==> config.mk <==
export PLATFORM = ihp-sg13g2
export DESIGN_NAME = nibble_sort_engine
export DESIGN_NICKNAME = d
export VERILOG_FILES = /design/src/rtl/nibble_sort_pkg.sv /design/src/rtl/nibble_sort_engine_cmp_swap.sv /design/src/rtl/nibble_sort_engine.sv
export SDC_FILE = /design/constraint.sdc
export NUM_CORES = 1
export LEC_CHECK = 0
export BUFFER_PORTS_ARGS = -buffer_cell sg13g2_buf_2
export CAP_MARGIN = 20
export CORE_MARGIN = 22
export CORE_UTILIZATION = 47
export CTS_CLUSTER_DIAMETER = 60
export DETAILED_ROUTE_END_ITERATION = 7
export RECOVER_POWER = 100
export SLEW_MARGIN = 15
export SYNTH_ARGS = -nofsm -noshare
export SYNTH_HDL_FRONTEND = slang
export SYNTH_SLANG_ARGS = --single-unit
==> constraint.sdc <==
create_clock -name clk -period 2.8 [get_ports clk]
set_input_delay 0.56 -clock clk [delete_from_list [all_inputs] [get_ports clk]]
set_output_delay 0.56 -clock clk [all_outputs]
set_load 0.02 [all_outputs]
==> src/rtl/nibble_sort_pkg.sv <==
// nibble_sort_pkg
//   Shared types and constants for the nibble sort engine.
//   NIB_W     : element width handled by the compare cell
//   MAX_DEPTH : largest supported burst length
//   state_t   : engine FSM states (load -> sort -> drain)
package nibble_sort_pkg;

   localparam int unsigned NIB_W     = 4;
   localparam int unsigned MAX_DEPTH = 16;

   typedef enum logic [1:0] {
      ST_LOAD,
      ST_SORT,
      ST_DRAIN
   } state_t;

endpackage

==> src/rtl/nibble_sort_engine_cmp_swap.sv <==
// nibble_cmp_swap
//   Combinational magnitude compare-and-swap decision for two nibbles.
//   a, b     : operands, a sits at the lower buffer index
//   desc     : 1 = descending order requested
//   a_gt_b   : a > b
//   a_lt_b   : a < b
//   eq       : a == b
//   do_swap  : operands are out of order for the requested direction;
//              equal operands never swap so the sort stays stable
module nibble_cmp_swap
   import nibble_sort_pkg::*;
(
   input  logic [NIB_W-1:0] a,
   input  logic [NIB_W-1:0] b,
   input  logic             desc,
   output logic             a_gt_b,
   output logic             a_lt_b,
   output logic             eq,
   output logic             do_swap
);

   always_comb begin
      a_gt_b  = (a > b);
      a_lt_b  = (a < b);
      eq      = (a == b);
      do_swap = desc ? a_lt_b : a_gt_b;
   end

endmodule

==> src/rtl/nibble_sort_engine.sv <==
// nibble_sort_engine
//   Buffers a burst of up to DEPTH nibbles, bubble-sorts it in place using a
//   single shared compare-and-swap cell (one compare per clock), then streams
//   the sorted burst out.
//   Optional build macro: SORT_STATS_EN adds the swap_cnt output and counter.
//   clk, rst            : rising-edge clock, asynchronous active-high reset
//   desc                : sort direction, captured with the first element
//   in_valid/in_ready   : input handshake (ready only while loading)
//   in_data, in_last    : element and end-of-burst marker
//   out_valid/out_ready : output handshake (valid only while draining)
//   out_data, out_last  : sorted element and end-of-burst marker
//   busy                : sorting or draining
//   swap_cnt            : swaps performed for the current burst (stats build)
module nibble_sort_engine
   import nibble_sort_pkg::*;
#(
   parameter int unsigned DEPTH = 8,
   parameter int unsigned W     = 4
)(
   input  logic         clk,
   input  logic         rst,
   input  logic         desc,
   input  logic         in_valid,
   output logic         in_ready,
   input  logic [W-1:0] in_data,
   input  logic         in_last,
   output logic         out_valid,
   input  logic         out_ready,
   output logic [W-1:0] out_data,
   output logic         out_last,
   output logic         busy
`ifdef SORT_STATS_EN
   ,
   output logic [7:0]   swap_cnt
`endif
);

   localparam int unsigned CW = $clog2(DEPTH) + 1;
   localparam int unsigned IW = $clog2(DEPTH);

   state_t          state_q, state_d;
   logic [CW-1:0]   count_q, count_d;
   logic [CW-1:0]   i_q, i_d;
   logic [CW-1:0]   pass_q, pass_d;
   logic [CW-1:0]   rd_q, rd_d;
   logic            swapped_q, swapped_d;
   logic            desc_q, desc_d;
   logic [W-1:0]    mem_q [DEPTH];

   logic [IW-1:0]   idx_a, idx_b;
   logic            cmp_gt, cmp_lt, cmp_eq, cmp_swap;
   logic            unused_cmp;
   logic [CW-1:0]   cnt_inc;
   logic            pass_end;
   logic            load_fire;
   logic            swap_fire;

   // Compare positions i and i+1; i never exceeds DEPTH-2 so i+1 fits IW bits.
   always_comb begin
      idx_a      = i_q[IW-1:0];
      idx_b      = idx_a + IW'(1);
      unused_cmp = cmp_gt ^ cmp_lt ^ cmp_eq;
   end

   nibble_cmp_swap u_cmp (
      .a       (mem_q[idx_a]),
      .b       (mem_q[idx_b]),
      .desc    (desc_q),
      .a_gt_b  (cmp_gt),
      .a_lt_b  (cmp_lt),
      .eq      (cmp_eq),
      .do_swap (cmp_swap)
   );

   // State register and counters
   always_ff @(posedge clk or posedge rst) begin
      if (rst) begin
         state_q   <= ST_LOAD;
         count_q   <= '0;
         i_q       <= '0;
         pass_q    <= '0;
         rd_q      <= '0;
         swapped_q <= 1'b0;
         desc_q    <= 1'b0;
      end else begin
         state_q   <= state_d;
         count_q   <= count_d;
         i_q       <= i_d;
         pass_q    <= pass_d;
         rd_q      <= rd_d;
         swapped_q <= swapped_d;
         desc_q    <= desc_d;
      end
   end

   // Buffer storage; contents are don't-care until loaded, so no reset.
   always_ff @(posedge clk) begin
      if (load_fire) begin
         mem_q[count_q[IW-1:0]] <= in_data;
      end else if (swap_fire) begin
         mem_q[idx_a] <= mem_q[idx_b];
         mem_q[idx_b] <= mem_q[idx_a];
      end
   end

   // Next-state logic
   always_comb begin
      state_d   = state_q;
      count_d   = count_q;
      i_d       = i_q;
      pass_d    = pass_q;
      rd_d      = rd_q;
      swapped_d = swapped_q;
      desc_d    = desc_q;
      cnt_inc   = count_q + CW'(1);
      // Last compare of a pass sits at n-2-pass; n >= 2 whenever this is used.
      pass_end  = (i_q == (count_q - CW'(2) - pass_q));
      load_fire = (state_q == ST_LOAD) && in_valid;
      swap_fire = (state_q == ST_SORT) && cmp_swap;

      unique case (state_q)
         ST_LOAD: begin
            if (in_valid) begin
               count_d = cnt_inc;
               if (count_q == '0) desc_d = desc;
               if (in_last || (cnt_inc == CW'(DEPTH))) begin
                  if (cnt_inc == CW'(1)) begin
                     state_d = ST_DRAIN;
                     rd_d    = '0;
                  end else begin
                     state_d   = ST_SORT;
                     i_d       = '0;
                     pass_d    = '0;
                     swapped_d = 1'b0;
                  end
               end
            end
         end
         ST_SORT: begin
            i_d       = i_q + CW'(1);
            swapped_d = swapped_q | cmp_swap;
            if (pass_end) begin
               if (!(swapped_q || cmp_swap) || (pass_q == (count_q - CW'(2)))) begin
                  state_d = ST_DRAIN;
                  rd_d    = '0;
               end else begin
                  pass_d    = pass_q + CW'(1);
                  i_d       = '0;
                  swapped_d = 1'b0;
               end
            end
         end
         ST_DRAIN: begin
            if (out_ready) begin
               rd_d = rd_q + CW'(1);
               if (rd_q == (count_q - CW'(1))) begin
                  state_d = ST_LOAD;
                  count_d = '0;
               end
            end
         end
         default: state_d = ST_LOAD;
      endcase
   end

   // Outputs
   always_comb begin
      in_ready  = (state_q == ST_LOAD);
      out_valid = (state_q == ST_DRAIN);
      busy      = (state_q != ST_LOAD);
      out_data  = (state_q == ST_DRAIN) ? mem_q[rd_q[IW-1:0]] : '0;
      out_last  = (state_q == ST_DRAIN) && (rd_q == (count_q - CW'(1)));
   end

`ifdef SORT_STATS_EN
   logic [7:0] swap_cnt_q;

   // Cleared as the final element drains, held through DRAIN for readout.
   always_ff @(posedge clk or posedge rst) begin
      if (rst) begin
         swap_cnt_q <= '0;
      end else if ((state_q == ST_DRAIN) && out_ready && (rd_q == (count_q - CW'(1)))) begin
         swap_cnt_q <= '0;
      end else if (swap_fire && (swap_cnt_q != 8'hFF)) begin
         swap_cnt_q <= swap_cnt_q + 8'd1;
      end
   end

   always_comb swap_cnt = swap_cnt_q;
`endif

endmodule

After elaboration in Yosys (flattened, before gate mapping):

Memories as Yosys holds them, arrays and structs flattened.
Cells that the tools add are included.
W data, S select, Z words.

* word-level logic and storage cells: 99
* bits of input ports: 10
* memories kept: 1
* flip-flop bits (word level): 20
* output and inout port bits: 8
* memory bits (writable): 32

* equal/unequal tests: 16
* add/subtract/negate cells: 8
* reduce and logical (&&, ||, !) cells: 20
* muxes and demuxes: 44
* bitwise logic cells: 1
* magnitude comparators: 2

Memory list
* mem_q: depth 8, width 4, read ports 3, clocked after Yosys merged registers in 0, write ports 2, RTL line nibble_sort_engine.sv:48 `logic [W-1:0] mem_q [DEPTH];`

Operator list (count)
* $mux W4: 18
* $pmux W4 S2: 3
* $add A4 B1 Y4 const B: 4
* $mux W2: 7
* $eq A4 B4 Y1: 3
* $mux W1: 12
* $pmux W4 S3: 1
* $reduce_and A6 Y1: 2
* $ne A2 B1 Y1 const B: 5
* $ne A2 B2 Y1 const B: 4
* $reduce_and A4 Y1: 2
* $reduce_and A7 Y1: 1
* $pmux W2 S3: 1
* $reduce_bool A2 Y1: 3
* $eq A4 B1 Y1 const B: 1
* $eq A4 B4 Y1 const B: 1
* $gt A4 B4 Y1: 1
* $logic_not A4 Y1: 1
* $lt A4 B4 Y1: 1
* $reduce_or A4 Y1: 1
* $sub A4 B1 Y4 const B: 1
* $sub A4 B2 Y4 const B: 1
* $sub A4 B4 Y4: 1
* $add A3 B1 Y3 const B: 1
* other kinds (11): 15

Depth between registers and ports, before layout:

Gate-level depths: netlist of run 1.
An unclocked memory read counts as a cell.

* word-level depth: 10
* mapped depth: 17
* gate-level depth less buffers: 10

Modules after synthesis:

A second synthesis of run 1 with hierarchy kept.

* cell total of the unflattened synthesis: 473
* area, all modules: 7348.7 µm²

By module, submodules not included
* nibble_sort_engine: area an instance 7165.5 µm², cells each 455, times used 1, sequential area each 2547.4 µm²
* nibble_cmp_swap: area an instance 183.3 µm², cells each 18, times used 1, sequential area each 0.0 µm²

Worst setup path after synthesis of run 1:

Ideal clock, no wire load.

* path type: reg-to-reg
* start point: reg i_q[1]
* end point: mem mem_q[7][2]
* slack: 0.673 ns
* required time: 2.678 ns
* buffers on the path: 6
* arrival time: 2.005 ns
* library setup time: 0.122 ns
* stages on the path, launching flop included: 17
* clock period less this slack: 2.127 ns
* cell sequence: dfrbpq_1 > buf_8 > buf_16 > mux2_1 > o21ai_1 > and2_1 > buf_2 > nor4_1 > nor4_1 > a21o_2 > mux2_1 > buf_8 > buf_16 > a22oi_1 > buf_4 > mux2_1 > mux2_1

RTL lines
* from (decl): RTL line nibble_sort_engine.sv:43 `logic [CW-1:0] i_q, i_d;`
* from (signal assigned): RTL line nibble_sort_engine.sv:88 `i_q <= i_d;`
* to (decl): RTL line nibble_sort_engine.sv:48

==> flow_summary.yaml, run 1 <==
place:
  gp_congestion: 0.523
  io_buffers: 17
  dp.final_hpwl_mm: 13.0
  place_inst: 557
route:
  drcViolationCount: 0
  wl_metal4_um: 655
  route.layer.metal2.wl_mm: 8.96
  routed-via-count: 3807
  ant_nets: 0
  drtPass1Iterations: 4
  avgViaCountPerCell: 6.68
  wl_metal3_mm: 7.20
  routed_wl_mm: 16.9
  wire_per_inst_um: 29.6
  drt-initial-drc-count: 234
setup_path:
  path_cells: "buf_2 -> buf_1 -> mux2_1 -> mux4_1 -> xnor2_1 -> a21o_2 -> mux2_1 -> buf_1 -> mux2_1 -> mux2_1 -> mux2_1"
  path_buf_inv: 3
  cp_common_cell: "mux2_1"
  rrSetupSlack_ps: 140
  cp.arrival_ps: 2770
  endpoint_kind: "flop"
  critical_path_class: "reg -> reg"
  cp_max_fo: 8
  cp_num_cells: 11
  r2r_end: "mem_q[6][1]"
  crit_family: "multiplexers"
  crit_slowest_cell: "dfrbpq_1"
  slowest_delay_ps: 320
  worstPathRequired_ps: 2910
  start_kind: "flop"
  r2r_cells: 11
  timing.rr.start: "i_q[1]"
yosys:
  avgSynthCellArea_um2: 16.2
  netlist.area_leader.share_pct: 29.8
  synthTopCellsByCount: "88 x mux2_1, 52 x dfrbpq_1, 39 x nand2_1, 36 x buf_1, 36 x nor2_1"
  seq_area_frac_synth_pct: 29.8
  synth-warning-count: 1
  synth-seq-cells: 52
  syn-cell-area_um2: 8560
  synth_cell_type_count: 39
  syn-instance-count: 530
  yosysTopAreaCell: "dfrbpq_1"
  synth_flop_cell: "dfrbpq_1"
  yosysMostFrequentCell: "mux2_1"
  yosys-top-cells-area: "dfrbpq_1 30%, mux2_1 19%, mux4_1 8.0%, xnor2_1 3.4%, nand2_1 3.3%"
clock_tree:
  cts_tree: "built"
  cts_sinks: 52
  numCtsBuffers: 9
  cts_max_level: 3
  clkLatencyLatePin_ps: 240
  cts_buffer_depth: 2
  root_buffer: "buf_4"
  cts.reportedPaths.clkPinSlew_ps: 50
  cts_setup_buffers: 0
hold_path:
  hold_end: "swapped_q"
  hold_path_depth: 1
  hp-start: "swapped_q"
  hold_class: "reg -> reg"
sta:
  setup_viol: 0
  rsz0062_at_grt: "false"
  tns_ps: 0
  finalClockSkew_ps: 9.06
  worst_slew_pin_slew_ps: 401
  drv_fanout: 0
  drv_slew: 0
  relSlewSlack_pct: 84.0
  min_period_ps: 2660
  hold_viol: 0
  post-route-period-util_pct: 94.9
  fmax_mhz: 376
floorplanning:
  taps: 0
  coreArea_um2: 17800
  ioPinCount: 18
  start_util_pct: 48.1
  num_rows: 35
  dieArea_um2: 32000
  fp.dieH_um: 179
  die_w_um: 179
final_layout:
  flow.area_growth_from_synthesis_pct: 1.19
  diodes: 0
  layout-drive-gt1-share_pct: 6.14
  nNetsFinal: 578
  layout.cells.non_filler: 570
  final_util_pct: 48.7
grt:
  grt_usage_pct: 7.32
  grt_pass1_vias: 3844
  grt_pass1_wl_mm: 26.3
  antenna_found_initial: 0
  grt_max_degree: 9
  overflow: 0
status:
  status: "complete, no violations"
job:
  cap_violations: 0
## cells by family (layout without fill, tap and decap cells)
group,Yosys count,in the layout,synth area share [%]
buffers and inverters,81,90,9.98
flip-flops,52,52,29.8
AND/OR/NAND/NOR,176,176,18.0
other,1,32,0.0848
XOR/XNOR,29,29,4.92
AO/OA/AOI/OAI,85,85,10.6
multiplexers,106,106,26.7
## stage by stage
step	setup WS, ps	hold slack, ps	area [µm²]
6_report	143	317	8660
3_3_place_gp	154	306	8530
2_1_floorplan	673	291	8790
3_5_place_dp	99.1	308	8530
4_1_cts	61.0	323	8680
5_1_grt	10.1	336	8660
## repair_timing
action,in CTS,in global routing
setup endpoints to repair,0,16
hold buffers,0,0
gates resized for setup,0,4
## registers in the layout, indices dropped and copies added, names as in the netlist
signal / cells
count_q: 4
desc_q: 1
i_q: 4
mem_q: 32
pass_q: 4
rd_q: 4
state_q: 2
swapped_q: 1
## cell usage in the layout, fill, tap and decap left out, drive strengths merged
cell type and instances:
a221oi 8, or2 3, inv 21, tiehi 32, nand4 1, a22oi 8, nor3 19, xor2 9
and3 1, xnor2 20, mux2 88, or4 3, o21ai 26, and2 14, mux4 18, nor2 36
a21oi 25, nand2b 18, and4 1, or3 3, nor4 6, a21o 18, nand2 41, nand3 17
buf 69, dfrbpq 52, nand3b 2, nor2b 11
## how the worst max path moves through the flow
| stage | from | endpoint | slack [ps] |
|---|---|---|---|
| 3_3_place_gp | i_q[2] | mem_q[1][3] | 150 |
| 2_1_floorplan | i_q[1] | mem_q[7][2] | 670 |
| 4_1_cts | i_q[2] | mem_q[1][3] | 60 |
| 5_1_grt | i_q[1] | mem_q[4][0] | 10 |
| 6_report | i_q[1] | mem_q[6][1] | 140 |
| 3_5_place_dp | i_q[2] | mem_q[1][3] | 100 |
## area by class of cell
type / count / area [µm²]
Sequential cell: 52 / 2550
Inverter: 17 / 96.2
Fill cell: 1078 / 9120
Clock inverter: 4 / 21.8
Multi-Input combinational cell: 396 / 5140
Clock buffer: 9 / 131
Timing Repair Buffer: 60 / 490
Tie cell: 32 / 232
## per-layer routing
| metal | GRT usage [%] | part of all wire, % |
|---|---|---|
| Metal2 | 19.2 | 53 |
| Metal3 | 11.0 | 43 |
| Metal4 | 0.0723 | 3.9 |
| Metal5 | 0 | 0.28 |
Power of run 1 is not shown: default switching activity piles up to over one toggle a cycle in this logic, so the estimate is an artifact.
==> run 2, diff against run 1 <==
--- a/config.mk
+++ b/config.mk
@@ -7,11 +7,14 @@
 export LEC_CHECK = 0
 export BUFFER_PORTS_ARGS = -buffer_cell sg13g2_buf_2
 export CAP_MARGIN = 20
+export CORE_ASPECT_RATIO = 2
 export CORE_MARGIN = 22
 export CORE_UTILIZATION = 47
 export CTS_CLUSTER_DIAMETER = 60
 export DETAILED_ROUTE_END_ITERATION = 7
+export PLACE_DENSITY = 0.66
 export RECOVER_POWER = 100
+export SETUP_SLACK_MARGIN = 0.15
 export SLEW_MARGIN = 15
 export SYNTH_ARGS = -nofsm -noshare
 export SYNTH_HDL_FRONTEND = slang
==> constraint.sdc (replaced) <==
create_clock -name clk -period 2.31 [get_ports clk]
set_input_delay 0.462 -clock clk [delete_from_list [all_inputs] [get_ports clk]]
set_output_delay 0.462 -clock clk [all_outputs]
set_load 0.02 [all_outputs]
==> run 2 against run 1 <==
Compared with the run above:
- flip-flop and latch count is the same
- critical path depth up 3
- maximum frequency up 18%
- worst setup slack got worse by 91 ps
- die area increased by 2.3%
- final area up 11%
- clock-buffer cell count did not move
- non-clock buffer count rose by 63
- clock skew decreased by 4.5 ps
- global-route usage rose by 1.2 points
- final cell count grew 11%
- critical endpoint is now mem_q[2][0]
==> flow_summary.yaml, run 2 (synthesized netlist as in run 1, its figures left out) <==
clock_tree:
  cts.reportedPaths.clkPinSlew_ps: 30
  cts_tree: "built"
  postCtsHoldBufs: 0
  numCtsBuffers: 9
  cts_buffer_depth: 2
  root_buffer: "buf_8"
  clkLatencyLatePin_ps: 180
  cts_sinks: 52
  cts_max_level: 3
route:
  drt-initial-drc-count: 321
  routed-via-count: 4335
  wl_metal3_mm: 6.50
  drtPass1Iterations: 5
  wire_per_inst_um: 31.6
  ant_nets: 0
  drcViolationCount: 0
  avgViaCountPerCell: 6.85
  wl_metal4_mm: 2.10
  route.layer.metal2.wl_mm: 11.3
  routed_wl_mm: 20.0
job:
  cap_violations: 0
floorplanning:
  start_util_pct: 47.7
  coreArea_um2: 18000
  ioPinCount: 18
  taps: 0
  num_rows: 50
  fp.dieH_um: 235
  die_w_um: 139
  dieArea_um2: 32700
sta:
  rsz0062_at_grt: "true"
  hold_viol: 0
  finalClockSkew_ps: 4.58
  setup_viol: 0
  relSlewSlack_pct: 83.6
  tns_ps: 0
  drv_fanout: 0
  worst_slew_pin_slew_ps: 410
  post-route-period-util_pct: 97.7
  drv_slew: 0
  min_period_ps: 2260
  fmax_mhz: 443
setup_path:
  endpoint_kind: "flop"
  start_kind: "flop"
  worstPathRequired_ps: 2370
  critical_path_class: "reg -> reg"
  cp.arrival_ps: 2320
  cp_max_fo: 8
hold_path:
  hold_class: "reg -> reg"
final_layout:
  fillers: 1015
  diodes: 0
  multi_input_area_um2: 5220
  layout-drive-gt1-share_pct: 12.8
  regMostFlops: "mem_q"
  largest_register_ffs: 32
  final_cell_mix: "83 x mux2_1, 80 x buf_1, 49 x dfrbpq_1"
  flow.area_growth_from_synthesis_pct: 12.1
  final_common_cell: "mux2_1"
  regArea_um2: 2550
  nNetsFinal: 641
status:
  status: "complete, no violations"
grt:
  antenna_found_initial: 0
  overflow: 0
  grt_max_degree: 9
  grt_usage_pct: 8.48
  grt_pass1_vias: 4045
  grt_pass1_wl_mm: 29.8
place:
  gp_congestion: 0.528
  io_buffers: 17
  dp.final_hpwl_mm: 15.6
==> run 2: cell types whose count changed in the layout (fill, tap and decap cells not counted), sizes merged <==
cell | before | now
buf | 69 | 132
==> run 2: layout make-up <==
class,count,area share [%]
clock buffers,9,2.21
clock inverters,4,0.227
inverters,17,1.04
multi-input cells,396,54.4
flip-flops and latches,52,26.6
tie cells,32,2.42
repair buffers,123,13.1
==> run 2: path summary, 6_finish.rpt <==
path,startpoint,to,slack [ps],cells past startpoint
setup / recovery,i_q[1],mem_q[2][0],50,14
hold / removal,swapped_q,swapped_q,320,1
min in group asynchronous,rst,state_q[0],650,2
setup reg to reg,i_q[1],mem_q[2][0],50,14
max in group asynchronous,rst,pass_q[0],1310,3
hold reg to reg,swapped_q,swapped_q,320,1
==> run 2: worst max-delay path, stage by stage (launching register included) <==
cell	delay [ps]
dfrbpq_2	200
buf_8	90
buf_1	70
buf_2	120
mux4_1	170
mux2_1	140
inv_1	80
nor2_1	70
nor4_2	190
a21o_2	170
mux2_2	240
buf_8	110
a21o_2	200
mux2_1	150
mux2_1	120
==> run 2: metrics by stage <==
| stage | setup slack, ps | instance area, µm² | hold WS, ps | cells | utilization [%] |
|---|---|---|---|---|---|
| after floorplan | 183 | 8790 | 291 | 561 | - |
| after global placement | -225 | 8930 | 304 | 588 | 49.7 |
| after detailed placement | -232 | 8930 | 309 | 588 | 49.7 |
| after CTS | 96.8 | 9500 | 318 | 626 | 52.9 |
| after global routing | -80.5 | 9600 | 325 | 633 | 53.4 |
| final | 52.8 | 9600 | 320 | 633 | 53.4 |
==> run 2: repair_timing <==
item,4_1_cts,5_1_grt
pin swaps,11,12
setup buffers,25,7
setup endpoints to repair,47,47
resized for setup,27,10
==> run 2: layer usage <==
metal | part of all wire (%) | up-vias | global-route usage (%)
Metal3 | 33 | 213 | 9.36
Metal2 | 57 | 2031 | 25.5
Metal1 | - | 2088 | -
Metal4 | 10 | 3 | 1.44
Metal5 | 0.21 | - | 0
Power of run 2 is left out for the same reason.
==> run 3, diff against run 2 <==
--- a/config.mk
+++ b/config.mk
@@ -5,16 +5,16 @@
 export SDC_FILE = /design/constraint.sdc
 export NUM_CORES = 1
 export LEC_CHECK = 0
+export ABC_CLOCK_PERIOD_IN_PS = 2310
 export BUFFER_PORTS_ARGS = -buffer_cell sg13g2_buf_2
 export CAP_MARGIN = 20
 export CORE_ASPECT_RATIO = 2
-export CORE_MARGIN = 22
+export CORE_MARGIN = 20
 export CORE_UTILIZATION = 47
 export CTS_CLUSTER_DIAMETER = 60
 export DETAILED_ROUTE_END_ITERATION = 7
 export PLACE_DENSITY = 0.66
 export RECOVER_POWER = 100
-export SETUP_SLACK_MARGIN = 0.15
 export SLEW_MARGIN = 15
 export SYNTH_ARGS = -nofsm -noshare
 export SYNTH_HDL_FRONTEND = slang
==> run 3 against run 2 <==
Compared with the run above:
- worst setup slack got worse by 17 ps
- clock skew about the same
- die area fell by 4.5%
- hold slack better by 13 ps
- critical endpoint is now i_q[3]
- critical path depth rose by 3
- flip-flop and latch count stayed put
- final cell count down 3.0%
- sequential share of layout area increased by 0.78 points
- clock-buffer cell count unchanged
- non-clock buffer count decreased by 19
- utilization shrank 0.47 points
==> flow_summary.yaml, run 3 (synthesized netlist as in run 1, its figures left out) <==
status:
  status: "complete, no violations"
grt:
  grt_max_degree: 9
  grt_usage_pct: 8.58
  overflow: 0
  grt_pass1_vias: 3952
  antenna_found_initial: 0
  grt_pass1_wl_mm: 28.9
place:
  io_buffers: 17
  gp_congestion: 0.481
  dpl-instance-area_um2: 8810
  place_ws_ps: -205
  dp.final_hpwl_mm: 15.6
route:
  drcViolationCount: 0
  ant_nets: 0
  wire_per_inst_um: 31.9
  drt-initial-drc-count: 390
  routed-via-count: 4297
  routed_wl_mm: 19.6
  avgViaCountPerCell: 7.00
  drtPass1Iterations: 4
clock_tree:
  numCtsBuffers: 9
  cts_tree: "built"
  cts.reportedPaths.clkPinSlew_ps: 30
  clkLatencyLatePin_ps: 180
  cts_buffer_depth: 2
  cts_sinks: 52
  cts_max_level: 3
  root_buffer: "buf_8"
sta:
  setup_viol: 0
  relSlewSlack_pct: 84.1
  hold_viol: 0
  post-route-period-util_pct: 98.5
  rsz0062_at_grt: "true"
  drv_slew: 0
  finalHoldWorstSlack_ps: 333
  drv_fanout: 0
  min_period_ps: 2270
  fmax_mhz: 440
  worst_slew_pin_slew_ps: 399
  layout_setup_ws_ps: 35.5
  finalClockSkew_ps: 5.04
  tns_ps: 0
floorplanning:
  taps: 0
  start_util_pct: 48.6
  dieArea_um2: 31300
  coreArea_um2: 17600
  die_w_um: 135
  fp.dieH_um: 231
  ioPinCount: 18
  num_rows: 49
setup_path:
  endpoint_kind: "flop"
  r2r_end: "i_q[3]"
  slowest_delay_ps: 210
  crit_family: "buffers and inverters"
  cp.arrival_ps: 2340
  crit_slowest_cell: "dfrbpq_2"
  rrSetupSlack_ps: 40
  r2r_cells: 17
  critical_path_class: "reg -> reg"
  cp_max_fo: 8
  timing.rr.start: "i_q[1]"
  path_cells: "buf_8 -> buf_8 -> buf_16 -> nand2_2 -> nor3_1 -> or4_1 -> nand2_1 -> xnor2_1 -> buf_2 -> buf_1 -> a21oi_2 -> a221oi_1 -> buf_2 -> o21ai_1 -> buf_8 -> nor3_1 -> a21o_1"
  cp_common_cell: "buf_8"
  path_buf_inv: 7
  start_kind: "flop"
  worstPathRequired_ps: 2370
final_layout:
  layout-drive-gt1-share_pct: 11.4
  diodes: 0
  regMostFlops: "mem_q"
  final_common_cell: "mux2_1"
  flow.area_growth_from_synthesis_pct: 8.92
  nNetsFinal: 622
  final_area_um2: 9320
  largest_register_ffs: 32
  final_cell_mix: "82 x mux2_1, 68 x buf_1, 49 x dfrbpq_1"
hold_path:
  hp-start: "swapped_q"
  hold_class: "reg -> reg"
  hold_end: "swapped_q"
  hold_path_depth: 1
job:
  cap_violations: 0
run 3: cell count changes in the layout (fill, tap and decap cells not counted), moves of 2 or more:
cell,change
buf_4,+2
nor4_2,-2
inv_2,+2
buf_2,-2
buf_8,-7
buf_1,-12
nor4_1,+2
run 3: repair_timing:
item / in CTS / in global routing
setup buffers: 3 / 15
hold buffers: 0 / 0
cloned: 0 / 0
gates resized for setup: 4 / 24
setup endpoints to repair: 44 / 47
pin swaps: 5 / 13
run 3: worst register-to-register path, stage delays in order (launching register included):
cell and delay, ps:
dfrbpq_2 210, buf_8 100, buf_8 80, buf_16 70
nand2_2 80, nor3_1 130, or4_1 160, nand2_1 90
xnor2_1 140, buf_2 140, buf_1 110, a21oi_2 80
a221oi_1 190, buf_2 130, o21ai_1 100, buf_8 130
nor3_1 140, a21o_1 110
run 3: per-layer routing:
metal	wire length, µm	up-vias	part of all wire (%)	track usage (%)
Metal3	6190	242	32	9.03
Metal5	0	-	0	0
Metal2	11000	2010	56	25.8
Metal4	2370	0	12	1.34
Metal1	-	2045	-	-
run 3: how the worst max path moves through the flow:
| stage | endpoint | depth (start not counted) | slack, ps | start |
|---|---|---|---|---|
| 6_report | i_q[3] | 17 | 40 | i_q[1] |
| 5_1_grt | i_q[3] | 16 | -90 | i_q[1] |
| 4_1_cts | rd_q[3] | 14 | 9 | i_q[1] |
| 3_5_place_dp | i_q[2] | 13 | -210 | i_q[1] |
| 3_3_place_gp | mem_q[1][1] | 14 | -80 | i_q[1] |
| 2_1_floorplan | mem_q[7][2] | 16 | 180 | i_q[1] |
run 3: stage by stage:
step                      utilization, %  std cells
final                               53.0        614
after global routing                53.0        614
after CTS                           51.7        599
after detailed placement            50.1        583
after global placement              50.0        582
after floorplan                        -        561
run 3: area by class of cell:
| type | instances | area, µm² |
|---|---|---|
| fillers | 1023 | 8280 |
| clock buffers | 9 | 212 |
| tie cells | 32 | 232 |
| repair buffers | 104 | 1010 |
| clock inverters | 4 | 21.8 |
| multi-input cells | 396 | 5190 |
| flip-flops and latches | 52 | 2550 |
| inverters | 17 | 98.0 |
Power of run 3 is left out for the same reason.
